**config.mk**
```make
export PLATFORM = ihp-sg13g2
export DESIGN_NAME = ysyx_25070198_bus_arbiter
export DESIGN_NICKNAME = d
export VERILOG_FILES = /design/src/rtl/ysyx_25070198_bus_pkg.sv /design/src/rtl/ysyx_25070198_rr_sel.sv /design/src/rtl/ysyx_25070198_bus_arbiter.sv
export SDC_FILE = /design/constraint.sdc
export NUM_CORES = 1
export LEC_CHECK = 0
export BUFFER_PORTS_ARGS = -buffer_cell sg13g2_buf_2
export CORE_MARGIN = 22
export CORE_UTILIZATION = 35
export CTS_BUF_LIST = sg13g2_buf_4 sg13g2_buf_8
export DETAILED_ROUTE_END_ITERATION = 12
export PLACE_DENSITY = 0.62
export SLEW_MARGIN = 15
export SYNTH_ARGS = -nofsm -noshare
export SYNTH_HDL_FRONTEND = slang
export SYNTH_SLANG_ARGS = --single-unit
```
**constraint.sdc**
```tcl
create_clock -name clk -period 2.25 [get_ports clk]
set_clock_uncertainty 0.2 [all_clocks]
set_input_delay 0.225 -clock clk [delete_from_list [all_inputs] [get_ports clk]]
set_output_delay 0.225 -clock clk [all_outputs]
set_load 0.02 [all_outputs]
```
**src/rtl/ysyx_25070198_bus_pkg.sv**
```systemverilog
// Shared encodings for the IFU/LSU SimpleBus arbiter.
package ysyx_25070198_bus_pkg;

  typedef enum logic [1:0] {
    IDLE = 2'd0,
    REQ  = 2'd1,
    RESP = 2'd2
  } bus_state_e;

  typedef enum logic {
    OWN_IFU = 1'b0,
    OWN_LSU = 1'b1
  } bus_owner_e;

  // Data returned to the owner when the slave never answers.
  localparam logic [31:0] TIMEOUT_DATA = 32'hDEADBEEF;

endpackage

```
**src/rtl/ysyx_25070198_rr_sel.sv**
```systemverilog
// Two-way master selector: fixed LSU priority or round-robin on last owner.
module ysyx_25070198_rr_sel
  import ysyx_25070198_bus_pkg::*;
#(
  parameter int LSU_PRIO = 1
) (
  input  logic       i_ifu_valid,
  input  logic       i_lsu_valid,
  input  bus_owner_e i_last_owner,
  output logic       o_sel_valid,
  output bus_owner_e o_sel_owner
);

  // Pick the winner among the currently requesting masters.
  always_comb begin
    // NOTE: every output gets a default first so no path leaves it unassigned (no latch).
    o_sel_valid = i_ifu_valid | i_lsu_valid;
    o_sel_owner = OWN_IFU;
    if (i_lsu_valid && !i_ifu_valid) begin
      o_sel_owner = OWN_LSU;
    end else if (i_lsu_valid && i_ifu_valid) begin
      if (LSU_PRIO != 0) begin
        o_sel_owner = OWN_LSU;
      end else begin
        o_sel_owner = (i_last_owner == OWN_IFU) ? OWN_LSU : OWN_IFU;
      end
    end
  end

endmodule

```
**src/rtl/ysyx_25070198_bus_arbiter.sv**
```systemverilog
// Shares the single memory port between IFU and LSU, one transaction at a time.
module ysyx_25070198_bus_arbiter
  import ysyx_25070198_bus_pkg::*;
#(
  parameter int ADDR_W   = 32,
  parameter int DATA_W   = 32,
  parameter int LSU_PRIO = 1,
  parameter int TIMEOUT  = 255
) (
  input  logic              clk,
  input  logic              rst,
  input  logic              ifu_req_valid,
  input  logic [ADDR_W-1:0] ifu_req_addr,
  output logic              ifu_req_ready,
  output logic              ifu_resp_valid,
  output logic [DATA_W-1:0] ifu_resp_data,
  input  logic              lsu_req_valid,
  input  logic [ADDR_W-1:0] lsu_req_addr,
  input  logic              lsu_req_wen,
  input  logic [DATA_W-1:0] lsu_req_wdata,
  input  logic [3:0]        lsu_req_wmask,
  output logic              lsu_req_ready,
  output logic              lsu_resp_valid,
  output logic [DATA_W-1:0] lsu_resp_data,
  output logic              mem_req_valid,
  output logic [ADDR_W-1:0] mem_req_addr,
  output logic              mem_req_wen,
  output logic [DATA_W-1:0] mem_req_wdata,
  output logic [3:0]        mem_req_wmask,
  input  logic              mem_req_ready,
  input  logic              mem_resp_valid,
  input  logic [DATA_W-1:0] mem_resp_data,
  output logic              busy,
  output logic              timeout_err
);

  bus_state_e        r_state;
  bus_state_e        w_state_next;
  bus_owner_e        r_owner;
  logic [15:0]       r_cnt;
  logic              r_timeout_err;
  logic [ADDR_W-1:0] r_addr;
  logic              r_wen;
  logic [DATA_W-1:0] r_wdata;
  logic [3:0]        r_wmask;
  logic              r_ifu_resp_valid;
  logic [DATA_W-1:0] r_ifu_resp_data;
  logic              r_lsu_resp_valid;
  logic [DATA_W-1:0] r_lsu_resp_data;

  logic              w_sel_valid;
  bus_owner_e        w_sel_owner;
  logic              w_hs;
  logic              w_in_flight;
  logic [15:0]       w_cnt_inc;
  logic              w_resp_ok;
  logic              w_timeout;
  logic [DATA_W-1:0] w_resp_data;

  ysyx_25070198_rr_sel #(
    .LSU_PRIO(LSU_PRIO)
  ) u_sel (
    .i_ifu_valid (ifu_req_valid),
    .i_lsu_valid (lsu_req_valid),
    .i_last_owner(r_owner),
    .o_sel_valid (w_sel_valid),
    .o_sel_owner (w_sel_owner)
  );

  // Ready goes only to the selected master, so any selection in IDLE is a handshake.
  assign w_hs        = (r_state == IDLE) && w_sel_valid;
  assign w_in_flight = (r_state == REQ) || (r_state == RESP);
  assign w_cnt_inc   = r_cnt + 16'd1;
  // Spurious responses outside RESP are dropped here.
  assign w_resp_ok   = (r_state == RESP) && mem_resp_valid;
  // A real response arriving on the last allowed cycle beats the timeout.
  assign w_timeout   = w_in_flight && !w_resp_ok && (w_cnt_inc == 16'(TIMEOUT));
  assign w_resp_data = w_timeout ? DATA_W'(TIMEOUT_DATA)
                     : ((r_owner == OWN_LSU) && r_wen) ? '0 : mem_resp_data;

  // Next-state and handshake outputs.
  always_comb begin
    w_state_next  = r_state;
    ifu_req_ready = 1'b0;
    lsu_req_ready = 1'b0;
    mem_req_valid = 1'b0;
    busy          = 1'b0;
    case (r_state)
      IDLE: begin
        ifu_req_ready = w_sel_valid && (w_sel_owner == OWN_IFU);
        lsu_req_ready = w_sel_valid && (w_sel_owner == OWN_LSU);
        if (w_sel_valid) w_state_next = REQ;
      end
      REQ: begin
        mem_req_valid = 1'b1;
        busy          = 1'b1;
        if (w_timeout)          w_state_next = IDLE;
        else if (mem_req_ready) w_state_next = RESP;
      end
      RESP: begin
        busy = 1'b1;
        if (w_resp_ok || w_timeout) w_state_next = IDLE;
      end
      default: w_state_next = IDLE;
    endcase
  end

  // State register.
  always_ff @(posedge clk) begin
    // NOTE: sequential state uses non-blocking assignment so all flops update together.
    if (!rst) r_state <= IDLE;
    else      r_state <= w_state_next;
  end

  // Request latch, timeout counter and registered response pulse.
  always_ff @(posedge clk) begin
    if (!rst) begin
      r_owner          <= OWN_IFU;
      r_cnt            <= '0;
      r_timeout_err    <= 1'b0;
      r_addr           <= '0;
      r_wen            <= 1'b0;
      r_wdata          <= '0;
      r_wmask          <= '0;
      r_ifu_resp_valid <= 1'b0;
      r_ifu_resp_data  <= '0;
      r_lsu_resp_valid <= 1'b0;
      r_lsu_resp_data  <= '0;
    end else begin
      r_ifu_resp_valid <= 1'b0;
      r_lsu_resp_valid <= 1'b0;
      if (w_hs) begin
        r_owner <= w_sel_owner;
        r_cnt   <= '0;
        if (w_sel_owner == OWN_LSU) begin
          r_addr  <= lsu_req_addr;
          r_wen   <= lsu_req_wen;
          r_wdata <= lsu_req_wdata;
          r_wmask <= lsu_req_wmask;
        end else begin
          r_addr  <= ifu_req_addr;
          r_wen   <= 1'b0;
          r_wdata <= '0;
          r_wmask <= '0;
        end
      end else if (w_in_flight) begin
        r_cnt <= w_cnt_inc;
      end
      if (w_resp_ok || w_timeout) begin
        if (r_owner == OWN_LSU) begin
          r_lsu_resp_valid <= 1'b1;
          r_lsu_resp_data  <= w_resp_data;
        end else begin
          r_ifu_resp_valid <= 1'b1;
          r_ifu_resp_data  <= w_resp_data;
        end
      end
      if (w_timeout) r_timeout_err <= 1'b1;
    end
  end

  assign mem_req_addr   = r_addr;
  assign mem_req_wen    = r_wen;
  assign mem_req_wdata  = r_wdata;
  assign mem_req_wmask  = r_wmask;
  assign ifu_resp_valid = r_ifu_resp_valid;
  assign ifu_resp_data  = r_ifu_resp_data;
  assign lsu_resp_valid = r_lsu_resp_valid;
  assign lsu_resp_data  = r_lsu_resp_data;
  assign timeout_err    = r_timeout_err;

endmodule

```
After elaboration in Yosys (flattened, before gate mapping) --
Cells that the tools add are included.
Cells by class: $mul 0, add/sub/neg operators 1, div/mod/pow operators 0, reductions and logical operators 20, equal/unequal tests 6, muxes and demuxes 19, shift-type cells 0, $lt $le $gt $ge 0, bitwise operators 4
Operators with widths (count):
- 32-bit two-way mux | 4
- 16-bit by 1-bit adder with 16-bit output (second input constant) | 1
- 16-bit by 8-bit equality test with 1-bit output (second input constant) | 1
- 1-bit logical AND | 9
- 1-bit two-way mux | 9
- 2-bit two-way mux | 4
- 2-bit one-hot mux with 3 select lines | 1
- 2-bit AND reduction | 3
- 4-bit two-way mux | 1
- 2-bit OR reduction | 2
- 3-bit != test (second input constant) | 1
- 1-bit NOT | 3
- 3-bit AND reduction | 1
- 2-bit by 1-bit equality test with 1-bit output (second input constant) | 1
- 2-bit equality test (second input constant) | 1
- 1-bit zero test | 2
- 2-bit zero test | 1
- 1-bit logical OR | 2
- 2-bit by 1-bit != test with 1-bit output (second input constant) | 1
- 2-bit != test (second input constant) | 1
- 1-bit OR | 1
Storage, ports and cells: input bits 139, memories 0, output and inout bits 140, bits in read-only memories 0, bits in writable memories 0, bits in latches 0, register bits after elaboration 155

Longest topological paths before layout --
Gate-level depths: netlist of run 1.
word-level depth 8, gate-level depth with buffers 9, gate-level depth less buffers 5

Cells and area by module --
From an unflattened synthesis of run 1, not the netlist that was laid out.
Unflattened totals: cell total of the unflattened synthesis 837, area, all modules 13682.8 um2
By module, submodules not included:
- ysyx_25070198_bus_arbiter | seq. area each 7593.3 um2, times used 1, area each 13666.5 um2, cells each 835
- ysyx_25070198_rr_sel | seq. area each 0.0 um2, times used 1, area each 16.3 um2, cells each 2

Least setup slack after synthesis of run 1 --
Ideal clock, no wire load.
kind register -> register, start reg r_cnt[2], end reg r_lsu_resp_data[3] (netlist: lsu_resp_data[3]), arrival time 1253 ps, path buffers 2, stages on the path, launching flop included 8, setup slack 680 ps, required time 1933 ps, cell sequence dfrbpq_1 -> nand4_1 -> nor4_1 -> mux2_1 -> buf_8 -> nor3_2 -> buf_8 -> a21o_1
On the way: word-level cells in the longest chain between the ends 5
Ends and longest elaborated chain:
- start, declared | line ysyx_25070198_bus_arbiter.sv:40 | logic [15:0] r_cnt;
- start signal, assigned | line ysyx_25070198_bus_arbiter.sv:147 | r_cnt <= w_cnt_inc;
- 16-bit by 1-bit adder with 16-bit output * | line ysyx_25070198_bus_arbiter.sv:73 | assign w_cnt_inc = r_cnt + 16'd1;
- 16-bit by 8-bit equality test with 1-bit output * | line ysyx_25070198_bus_arbiter.sv:77 | assign w_timeout = w_in_flight && !w_resp_ok && (w_cnt_inc == 16'(TIMEOUT));
- 1-bit logical AND * | line ysyx_25070198_bus_arbiter.sv:77
- 1-bit logical OR | line ysyx_25070198_bus_arbiter.sv:149 | if (w_resp_ok || w_timeout) begin
- 2-bit AND reduction (no line)
- end signal, assigned | line ysyx_25070198_bus_arbiter.sv:152 | r_lsu_resp_data <= w_resp_data;
- end, declared | line ysyx_25070198_bus_arbiter.sv:49 | logic [DATA_W-1:0] r_lsu_resp_data;
Every way passes the cells marked *; elsewhere a longest branch is shown, timed or not. A chain may end at the register's enable or synchronous reset.

Worst setup path in the final report of run 1 --
start reg r_cnt[2], end reg r_ifu_resp_data[25] (netlist: ifu_resp_data[25])
On the way: word-level cells in the longest chain between the ends 5
Ends and longest elaborated chain:
- 16-bit by 1-bit adder with 16-bit output * | line ysyx_25070198_bus_arbiter.sv:73
- 16-bit by 8-bit equality test with 1-bit output * | line ysyx_25070198_bus_arbiter.sv:77
- 1-bit logical AND * | line ysyx_25070198_bus_arbiter.sv:77
- 1-bit logical OR | line ysyx_25070198_bus_arbiter.sv:149
- 2-bit AND reduction (no line)
- end signal, assigned | line ysyx_25070198_bus_arbiter.sv:155 | r_ifu_resp_data <= w_resp_data;
- end, declared | line ysyx_25070198_bus_arbiter.sv:47 | logic [DATA_W-1:0] r_ifu_resp_data;
Marks and branches as above.

==> results of run 1 <==
## worst min-delay path, stage by stage
cell and delay (ns):
sg13g2_buf_2 0.06, sg13g2_a21oi_1 0.09, sg13g2_nor2_1 0.04, sg13g2_a21oi_1 0.04, sg13g2_nor2_1 0.03
## metal layers
layer	global-route usage [%]	share of wire [%]	vias up
Metal4	0.03031	0.97	0
Metal5	0	0	-
Metal1	-	-	3695
Metal3	12.04	44	60
Metal2	19.81	55	3080
## cell usage after synthesis, drive strengths merged
cell type	number	area, um2
a21o	49	622.3
a21oi	68	616.9
a22oi	53	575.0
and2	3	27.22
and3	2	25.40
and4	1	14.52
buf	60	596.9
dfrbpq	155	7593
dlygate4sd2	2	29.03
inv	44	239.5
mux2	25	453.6
nand2	33	239.5
nand2b	37	335.7
nand3	23	208.7
nand3b	1	12.70
nand4	7	76.20
nor2	88	645.9
nor2b	32	290.3
nor3	7	85.28
nor4	3	43.55
o21ai	42	381.0
or2	3	29.03
or4	1	14.52
tiehi	1	7.258
xnor2	3	43.55
xor2	13	188.7
## cell type report
| type | instances | area, um2 | share of cell area, % |
|---|---|---|---|
| clock buffers | 49 | 1156 | 5.944 |
| multi-input cells | 494 | 4932 | 25.36 |
| repair buffers | 438 | 4373 | 22.49 |
| tie cells | 155 | 1125 | 5.785 |
| inverters | 44 | 239.5 | 1.232 |
| clock inverters | 5 | 27.22 | 0.1400 |
| flip-flops and latches | 155 | 7593 | 39.05 |
## power by group through the flow
stage	sequential, W	clock (W)	combinational, W
3_5_place_dp	0.00397	0	0.000594
2_1_floorplan	0.00402	0	0.000272
6_report	0.00394	0.00245	0.000683
5_1_grt	0.00395	0.00263	0.000753
3_3_place_gp	0.00397	0	0.000590
4_1_cts	0.00394	0.00250	0.000679
## stage by stage
stage          total power [W]  hold WS (ns)  util (%)  worst slack (ns)
6_report              0.007074       0.02315     51.63            0.3645
3_3_place_gp          0.004559       0.08666     45.19            0.3754
3_5_place_dp          0.004566       0.09089     45.19            0.3543
5_1_grt               0.007332     0.0005344     51.63            0.1854
2_1_floorplan         0.004293       0.09255         -            0.6801
4_1_cts               0.007124     0.0006110     51.63            0.3391
## cell families (layout without fill, tap and decap cells)
group / after synthesis / count (layout) / share of synthesized area, %
flops: 155 / 155 / 56.69
buf+inv: 106 / 536 / 6.461
other cells: 1 / 155 / 0.05418
mux: 25 / 25 / 3.386
compound gates: 212 / 212 / 16.39
simple gates: 241 / 241 / 15.29
xor+xnor: 16 / 16 / 1.734
## worst min-delay path by stage
| stage | endpoint | slack [ns] |
|---|---|---|
| final | mem_req_addr[15] | 0.02 |
| after CTS | mem_req_addr[5] | 0.0006 |
| after floorplan | r_cnt[0] | 0.09 |
| after global routing | mem_req_addr[4] | 0.0005 |
| after global placement | mem_req_wdata[8] | 0.09 |
| after detailed placement | mem_req_wdata[23] | 0.09 |
## flip-flops by register name (all words and copies together) (netlist names)
| register | cells |
|---|---|
| r_cnt | 16 |
| r_state | 2 |
| lsu_resp_valid | 1 |
| mem_req_wdata | 32 |
| mem_req_wmask | 4 |
| ifu_resp_data | 32 |
| timeout_err | 1 |
| lsu_resp_data | 32 |
| mem_req_addr | 32 |
| mem_req_wen | 1 |
| r_owner | 1 |
| ifu_resp_valid | 1 |
## repair_timing
| action | 4_1_cts | 5_1_grt |
|---|---|---|
| gates resized for setup | 0 | 0 |
| hold endpoints to repair | 85 | 0 |
| hold buffers | 76 | 0 |
| setup buffers | 0 | 0 |
==> qor.yml, run 1 <==
antenna_found_initial: 0
outcome: "finished with violations"
hold_path_depth: 5
worstReg2RegEnd: "ifu_resp_data[25]"
highest_count_cells_in_the_layout_ignoring_fill_and_taps: "sg13g2_buf_2 (278), sg13g2_dfrbpq_1 (155), sg13g2_tiehi (155)"
area_grow_syn2layout_pct: 45.14
worst-r2r-cell-count: 6
worst_r2r_startpoint: "r_cnt[2]"
layout.cells.most_common: "sg13g2_buf_2"
final-max-slew-violation-count: 0
worst_ep_required_time_ns: 2.23
rrSetupSlack_ns: 0.36
drt-vias-per-instance: 5.101
tightestPinTransition_ns: 0.3626
routed_wl_um: 33860
cell_internal_pwr_w: 0.005803
placeable_area_um2: 37660
tritoncts_clock_tree: "done"
endpoint_kind: "register"
drc: 0
timing.setup.critical_path_class: "reg -> reg"
global_route.usage.total_pct: 7.760
cap_viol_max_count: 0
route.metal3.wl_um: 14810
timing.critical_path.slowest_cell_delay_ns: 0.29
cells_after_synthesis: 756
period_needed_ns: 1.885
crit_arrival_ns: 1.87
cts_root_buf: "sg13g2_buf_8"
wl_metal4_um: 330
syn-mean-instance-area_um2: 17.72
row_count: 51
drv_fanout: 1
fmax_mhz: 530.4
dp.cells: 1210
vdd_ir_drop_max_uv: 5010
grt_start_max_net_pins: 17
boundaryPins: 279
min-delay-start: "lsu_req_addr[15]"
overflow: 0
crit_path_buffers_inverters: 1
timing.max_slew.rel_slack_pct: 85.54
gp_congestion: 0.5908
startpoint: "r_cnt[2]"
synth-seq-cells: 155
layout-drive-gt1-share_pct: 24.93
clock_slew_at_reported_path_ffs_ns: 0.03
ys_seq_area_share_pct: 56.69
detailedRoute.firstPassIterationCount: 4
cp_num_cells: 6
failed_checks: "fanout limit"
final_min_period_over_clock_period_pct: 83.80
cts.sink_count: 155
hold_viol: 0
post_layout_nonfiller_instances: 1340
cts.path.max_buffers: 3
path_category_of_the_worst_min_delay_check: "in -> reg"
finalSetupTns_ns: 0
switching_share_pct: 17.94
first_iter_violations: 299
die_h_um: 239.7
power_frac_clock_pct: 34.6
switching_power_total_w: 0.001269
wl_per_cell_um: 25.27
cp_cell_sequence: "nand4_1, nor4_1, mux2_1, nor3_2, buf_1, a21o_1"
final_nets: 1476
setup_viol: 0
grt_pass1_wl_um: 50980
dieArea_um2: 57430
diodes: 0
tapcell.inserted: 0
power_density_nw_per_um2: 363.8
ys.warnings.count: 1
vias: 6835
place.port_buffers: 278
worstPathMaxFanout: 8
final_area_um2: 19440
worstSetupStartpointType: "register"
power.static_leakage_nw: 1261
sequential_fraction_of_design_power_pct: 55.7
starting_density_pct: 35.57
cp_max_delay_cell: "sg13g2_nor3_2"
post-dp-hpwl_um: 26110
yosys.cell_types.count: 33
chipWidth_um: 239.7
grt_setup_unrepaired: "no"
critical_path.top_delay_family: "simple AND/OR/NAND/NOR gates"
cts_htree_levels: 5
setup.worst_path.end: "ifu_resp_data[25]"
synth.cell_area_um2: 13400
drt-metal2-wl_um: 18720
worst_skew_pair.late_latency_ns: 0.30
post_placement_cell_area_um2: 17020
cts_inserted_buffers: 49
fillerInstances: 2166
comb_power_share_pct: 9.7
antenna_violating_nets_post_route: 0
first_global_vias: 7251
Note: power is estimated with default switching activity, not from simulation.
==> run 2: changes to the inputs <==
Settings changed: ABC_AREA from default to 1.
Clock period 2.25 ns to 1.91 ns, I/O delays scaled along.
==> run 2 against run 1 <==
Setup slack worse by 0.57 ns. Global-route usage grew 0.87 points. Sequential power rose by 21%. Non-clock buffer count is 115 higher. The flow finishes with violations (fanout limit, setup timing). Design area up 12%. Largest power group unchanged.
==> qor.yml, run 2 <==
outcome: "finished with violations"
failed_checks: "fanout limit, setup timing"
whs_ns: 0.02642
starting_density_pct: 35.83
detailedRoute.firstPassIterationCount: 5
dieArea_um2: 58120
tightestPinTransition_ns: 0.4371
power.static_leakage_nw: 1175
fmax_mhz: 472.5
yosys_most_used_dff: "sg13g2_dfrbpq_1"
cap_viol_max_count: 0
sequential_fraction_of_design_power_pct: 53.9
antenna_violating_nets_post_route: 0
drv_fanout: 1
setup_viol: 68
crit_arrival_ns: 2.09
power_frac_clock_pct: 32.6
final_nets: 1700
tapcell.inserted: 0
layout-drive-gt1-share_pct: 28.32
syn-mean-instance-area_um2: 15.59
layout.cells.most_common: "sg13g2_buf_2"
vdd_ir_drop_max_uv: 5745
multi_input_comb_area_um2: 5460
power_density_nw_per_um2: 407.1
ys.warnings.count: 1
drt-vias-per-instance: 5.104
synth.top_cells.by_area: "sg13g2_dfrbpq_1 (56%), sg13g2_nor2_1 (9.1%), sg13g2_nand2_1 (7.3%)"
post_layout_nonfiller_instances: 1564
endpoint_kind: "register"
comb_power_share_pct: 13.5
worstSetupStartpointType: "register"
worst_slack_ns: -0.2064
overflow: 0
register_area_um2: 7601
routed_wl_um: 38460
ys_seq_area_share_pct: 55.86
first_global_vias: 8296
fillerInstances: 2039
period_needed_ns: 2.116
vias: 7982
diodes: 0
synthDominantAreaCellType: "sg13g2_dfrbpq_1"
cts.path.max_buffers: 3
drc: 0
cts.sink_count: 155
die_h_um: 241.1
worst_skew_pair.late_latency_ns: 0.30
cts_inserted_buffers: 49
boundaryPins: 279
grt_pass1_wl_um: 57620
switching_power_total_w: 0.001754
clock_slew_at_reported_path_ffs_ns: 0.03
final-max-slew-violation-count: 0
placeable_area_um2: 37940
yosys.cell_types.count: 27
synth.cell_area_um2: 13600
highest_count_cells_in_the_layout_ignoring_fill_and_taps: "sg13g2_buf_2 (285), sg13g2_tiehi (155), sg13g2_dfrbpq_1 (151)"
synthMostInstantiatedCell: "sg13g2_nor2_1"
chipWidth_um: 241.1
row_count: 51
dp.cells: 1377
cell_internal_pwr_w: 0.007121
grt_start_max_net_pins: 17
tritoncts_clock_tree: "done"
wl_per_cell_um: 24.59
grt_setup_unrepaired: "yes"
path_category_of_the_worst_min_delay_check: "in -> reg"
cells_after_synthesis: 872
gp_congestion: 0.6237
place.port_buffers: 278
synth_top_area_share_pct: 55.86
area_grow_syn2layout_pct: 60.36
list_of_most_frequent_post_synthesis_cells: "sg13g2_nor2_1 (170), sg13g2_dfrbpq_1 (155), sg13g2_nand2_1 (137), sg13g2_a21oi_1 (82), sg13g2_buf_1 (59)"
synth-seq-cells: 155
hold_viol: 0
final_min_period_over_clock_period_pct: 110.8
timing.max_slew.rel_slack_pct: 82.57
cts_root_buf: "sg13g2_buf_8"
worst_ep_required_time_ns: 1.88
first_iter_violations: 436
global_route.usage.total_pct: 8.626
worstPathMaxFanout: 7
switching_share_pct: 19.76
timing.setup.critical_path_class: "reg -> reg"
cts_htree_levels: 5
post-dp-hpwl_um: 29170
antenna_found_initial: 0
-- run 2: layout make-up --
cell class / instances / area share, %
flip-flops and latches: 155 / 34.86
repair buffers: 553 / 28.43
multi-input cells: 609 / 25.04
clock buffers: 49 / 5.301
tie cells: 155 / 5.160
inverters: 38 / 1.082
clock inverters: 5 / 0.1248
-- run 2: routing by layer --
layer	wire (um)	track usage [%]
Metal2	19690	20.63
Metal4	1056	0.1874
Metal5	0	0
Metal3	17710	14.35
-- run 2: final timing paths --
| kind | from | end | slack [ns] | depth (start not counted) |
|---|---|---|---|---|
| setup / recovery | r_cnt[2] | ifu_resp_data[15] | -0.21 | 16 |
| hold / removal | mem_resp_data[2] | ifu_resp_data[2] | 0.03 | 5 |
| setup reg to reg | r_cnt[2] | ifu_resp_data[15] | -0.21 | 16 |
| hold reg to reg | mem_req_wmask[3] | mem_req_wmask[3] | 0.09 | 2 |
-- run 2: critical path, stage by stage, from the launching register on --
cell and delay [ns]:
sg13g2_dfrbpq_2 0.18, sg13g2_nand2_2 0.06, sg13g2_nor2_2 0.07, sg13g2_nand4_1 0.15, sg13g2_nor3_2 0.13, sg13g2_nand4_1 0.16, sg13g2_nor2_2 0.14, sg13g2_nand3_1 0.13
sg13g2_xor2_1 0.15, sg13g2_nand2_2 0.10, sg13g2_buf_4 0.10, sg13g2_buf_8 0.09, sg13g2_buf_16 0.08, sg13g2_buf_1 0.07, sg13g2_nand4_1 0.04, sg13g2_nand2_1 0.07
sg13g2_nor2_1 0.07
-- run 2: repair_timing --
item,4_1_cts,5_1_grt
resized for setup,42,62
hold endpoints to repair,98,0
setup buffers,11,7
hold buffers,118,0
endpoints found under the setup margin,68,69
pin swaps,13,33
-- run 2: stage by stage --
| stage | utilization [%] | setup WS (ns) | total power [W] | instance area [um2] | TNS, ns |
|---|---|---|---|---|---|
| finish | 57.47 | -0.2064 | 0.008876 | 21800 | -9.031 |
| global route | 57.47 | -0.3876 | 0.009200 | 21800 | -22.52 |
| CTS | 56.40 | -0.1407 | 0.008889 | 21400 | -6.677 |
| detailed placement | 47.24 | -0.1909 | 0.005804 | 17920 | -8.540 |
| global placement | 47.24 | -0.1278 | 0.005793 | 17920 | -5.835 |
| floorplan | - | -0.1760 | 0.005341 | 14810 | -10.03 |
-- run 2: kinds of logic after synthesis --
| kind of cell | Yosys count | share of synthesized area (%) |
|---|---|---|
| buffers and inverters | 107 | 5.686 |
| XOR/XNOR | 11 | 1.175 |
| flip-flops | 155 | 55.86 |
| AND/OR/NAND/NOR | 436 | 25.97 |
| AO/OA/AOI/OAI | 162 | 11.26 |
| other | 1 | 0.05339 |
-- run 2: power groups by stage --
stage	combinational (W)	sequential [W]	clock (W)
after detailed placement	0.000989	0.00482	0
after global placement	0.000982	0.00481	0
after global routing	0.00132	0.00480	0.00309
after CTS	0.00117	0.00478	0.00293
after floorplan	0.000440	0.00490	0
final	0.00120	0.00478	0.00289
==> run 3: changes to the inputs <==
Settings changed: MAX_ROUTING_LAYER from default to Metal4, SKIP_CTS_REPAIR_TIMING from default to 1.
==> run 3 against run 2 <==
The run still ends with fanout limit, setup timing unresolved. Non-clock buffer count fell by 8. Register-to-register slack got worse by 0.04 ns. Combinational power barely moved. Critical endpoint is now ifu_resp_data[22].
==> qor.yml, run 3 (synthesis results as in run 2) <==
cts.sink_count: 155
wl_per_cell_um: 24.93
worst_path_most_repeated_cell: "sg13g2_nand2_2"
vias: 8030
place_ws_ns: -0.1909
row_count: 51
route.metal3.wl_um: 17810
post_layout_nonfiller_instances: 1556
cp_max_delay_cell: "sg13g2_dfrbpq_2"
global_route.usage.total_pct: 10.99
post-dp-hpwl_um: 29170
highest_count_cells_in_the_layout_ignoring_fill_and_taps: "sg13g2_buf_2 (289), sg13g2_tiehi (155), sg13g2_dfrbpq_1 (153)"
placeable_area_um2: 37940
drt-vias-per-instance: 5.161
worst_ep_required_time_ns: 1.89
outcome: "finished with violations"
diodes: 0
timing.critical_path.slowest_cell_delay_ns: 0.18
die_h_um: 241.1
path_category_of_the_worst_min_delay_check: "in -> reg"
boundaryPins: 279
detailedRoute.firstPassIterationCount: 7
cts_htree_levels: 5
endpoint_kind: "register"
chipWidth_um: 241.1
vdd_ir_drop_max_uv: 22810
worst_skew_pair.late_latency_ns: 0.30
finalSetupTns_ns: -10.35
tapcell.inserted: 0
worstSetupStartpointType: "register"
layout-drive-gt1-share_pct: 30.08
cts_inserted_buffers: 49
fmax_mhz: 463.7
overflow: 0
dp.cells: 1377
worst_slack_ns: -0.2464
fillerInstances: 2065
layout.core_utilization_pct: 57.21
grt_pass1_wl_um: 52600
final_min_period_over_clock_period_pct: 112.9
critical_path.top_delay_family: "simple AND/OR/NAND/NOR gates"
antenna_found_initial: 0
timing.setup.critical_path_class: "reg -> reg"
drt-metal2-wl_um: 19620
tightestPinTransition_ns: 0.4271
grt_start_max_net_pins: 17
cap_viol_max_count: 0
failed_checks: "fanout limit, setup timing"
antenna_violating_nets_post_route: 0
final-max-slew-violation-count: 0
power_density_nw_per_um2: 409.7
routed_wl_um: 38800
dieArea_um2: 58120
grt_setup_unrepaired: "yes"
worstPathMaxFanout: 8
place.port_buffers: 278
period_needed_ns: 2.156
clock_slew_at_reported_path_ffs_ns: 0.03
area_grow_syn2layout_pct: 59.64
first_iter_violations: 428
wl_metal4_um: 1367
final_nets: 1692
tritoncts_clock_tree: "done"
drv_fanout: 1
timing.max_slew.rel_slack_pct: 82.97
crit_arrival_ns: 2.14
hold_viol: 0
drc: 0
layout.cells.most_common: "sg13g2_buf_2"
crit_path_buffers_inverters: 4
report.power.total_w: 0.008892
setup_viol: 67
gp_congestion: 0.7877
cp_cell_sequence: "nand2_2, nor2_2, nand4_1, buf_2, xnor2_1, nor2_1, nand2_2, nor2_1, nand2_1, nor2_2, nand2_2, nor2_2, nand2_2, nand2_2, buf_2, nand2_2, buf_8, buf_1, a21oi_2, nor2_1"
starting_density_pct: 35.83
cts.path.max_buffers: 3
cts_root_buf: "sg13g2_buf_8"
power.static_leakage_nw: 1176
first_global_vias: 7674
==> run 3: cell count changes in the layout (fill, tap and decap cells not counted), sizes merged <==
cell	delta
buf	-3
dlygate4sd3	-5
==> run 3: report_power, final <==
| part | switching (W) | internal [W] |
|---|---|---|
| logic | 0.000668 | 0.000553 |
| registers | 0.0000916 | 0.00469 |
| clock network | 0.00100 | 0.00188 |
==> run 3: path summary, 6_finish.rpt <==
| check | start | end | slack (ns) | cells past startpoint |
|---|---|---|---|---|
| max | r_cnt[0] | ifu_resp_data[22] | -0.25 | 20 |
| min | mem_resp_data[19] | ifu_resp_data[19] | 0.02 | 5 |
| max reg2reg | r_cnt[0] | ifu_resp_data[22] | -0.25 | 20 |
| min reg2reg | mem_req_wmask[3] | mem_req_wmask[3] | 0.09 | 2 |
==> run 3: area by class of cell <==
type                            count  area [um2]  share of cell area [%]
Clock buffer                       49        1156                   5.325
Clock inverter                      5       27.22                  0.1254
Inverter                           38       235.9                   1.087
Multi-Input combinational cell    609        5554                   25.59
Sequential cell                   155        7597                   35.00
Tie cell                          155        1125                   5.183
Timing Repair Buffer              545        6009                   27.69
==> run 3: through the flow <==
step                      hold slack [ns]  cell area (um2)
final                             0.01706            21700
after global placement            0.07730            17920
after floorplan                   0.08681            14810
after CTS                         -0.1568            19100
after detailed placement          0.08687            17920
after global routing             0.007730            21700
==> run 3: tightest hold or removal path: stages <==
cell and delay (ns):
sg13g2_buf_2 0.06, sg13g2_nand2_1 0.05, sg13g2_nand4_1 0.11, sg13g2_nand2_1 0.05
sg13g2_nor2_1 0.03
==> run 3: routing by layer <==
layer,part of all wire (%),vias up,track usage (%)
Metal1,-,4222,-
Metal2,51,3602,18.25
Metal3,46,206,13.92
Metal4,3.5,0,0
Metal5,0,-,-
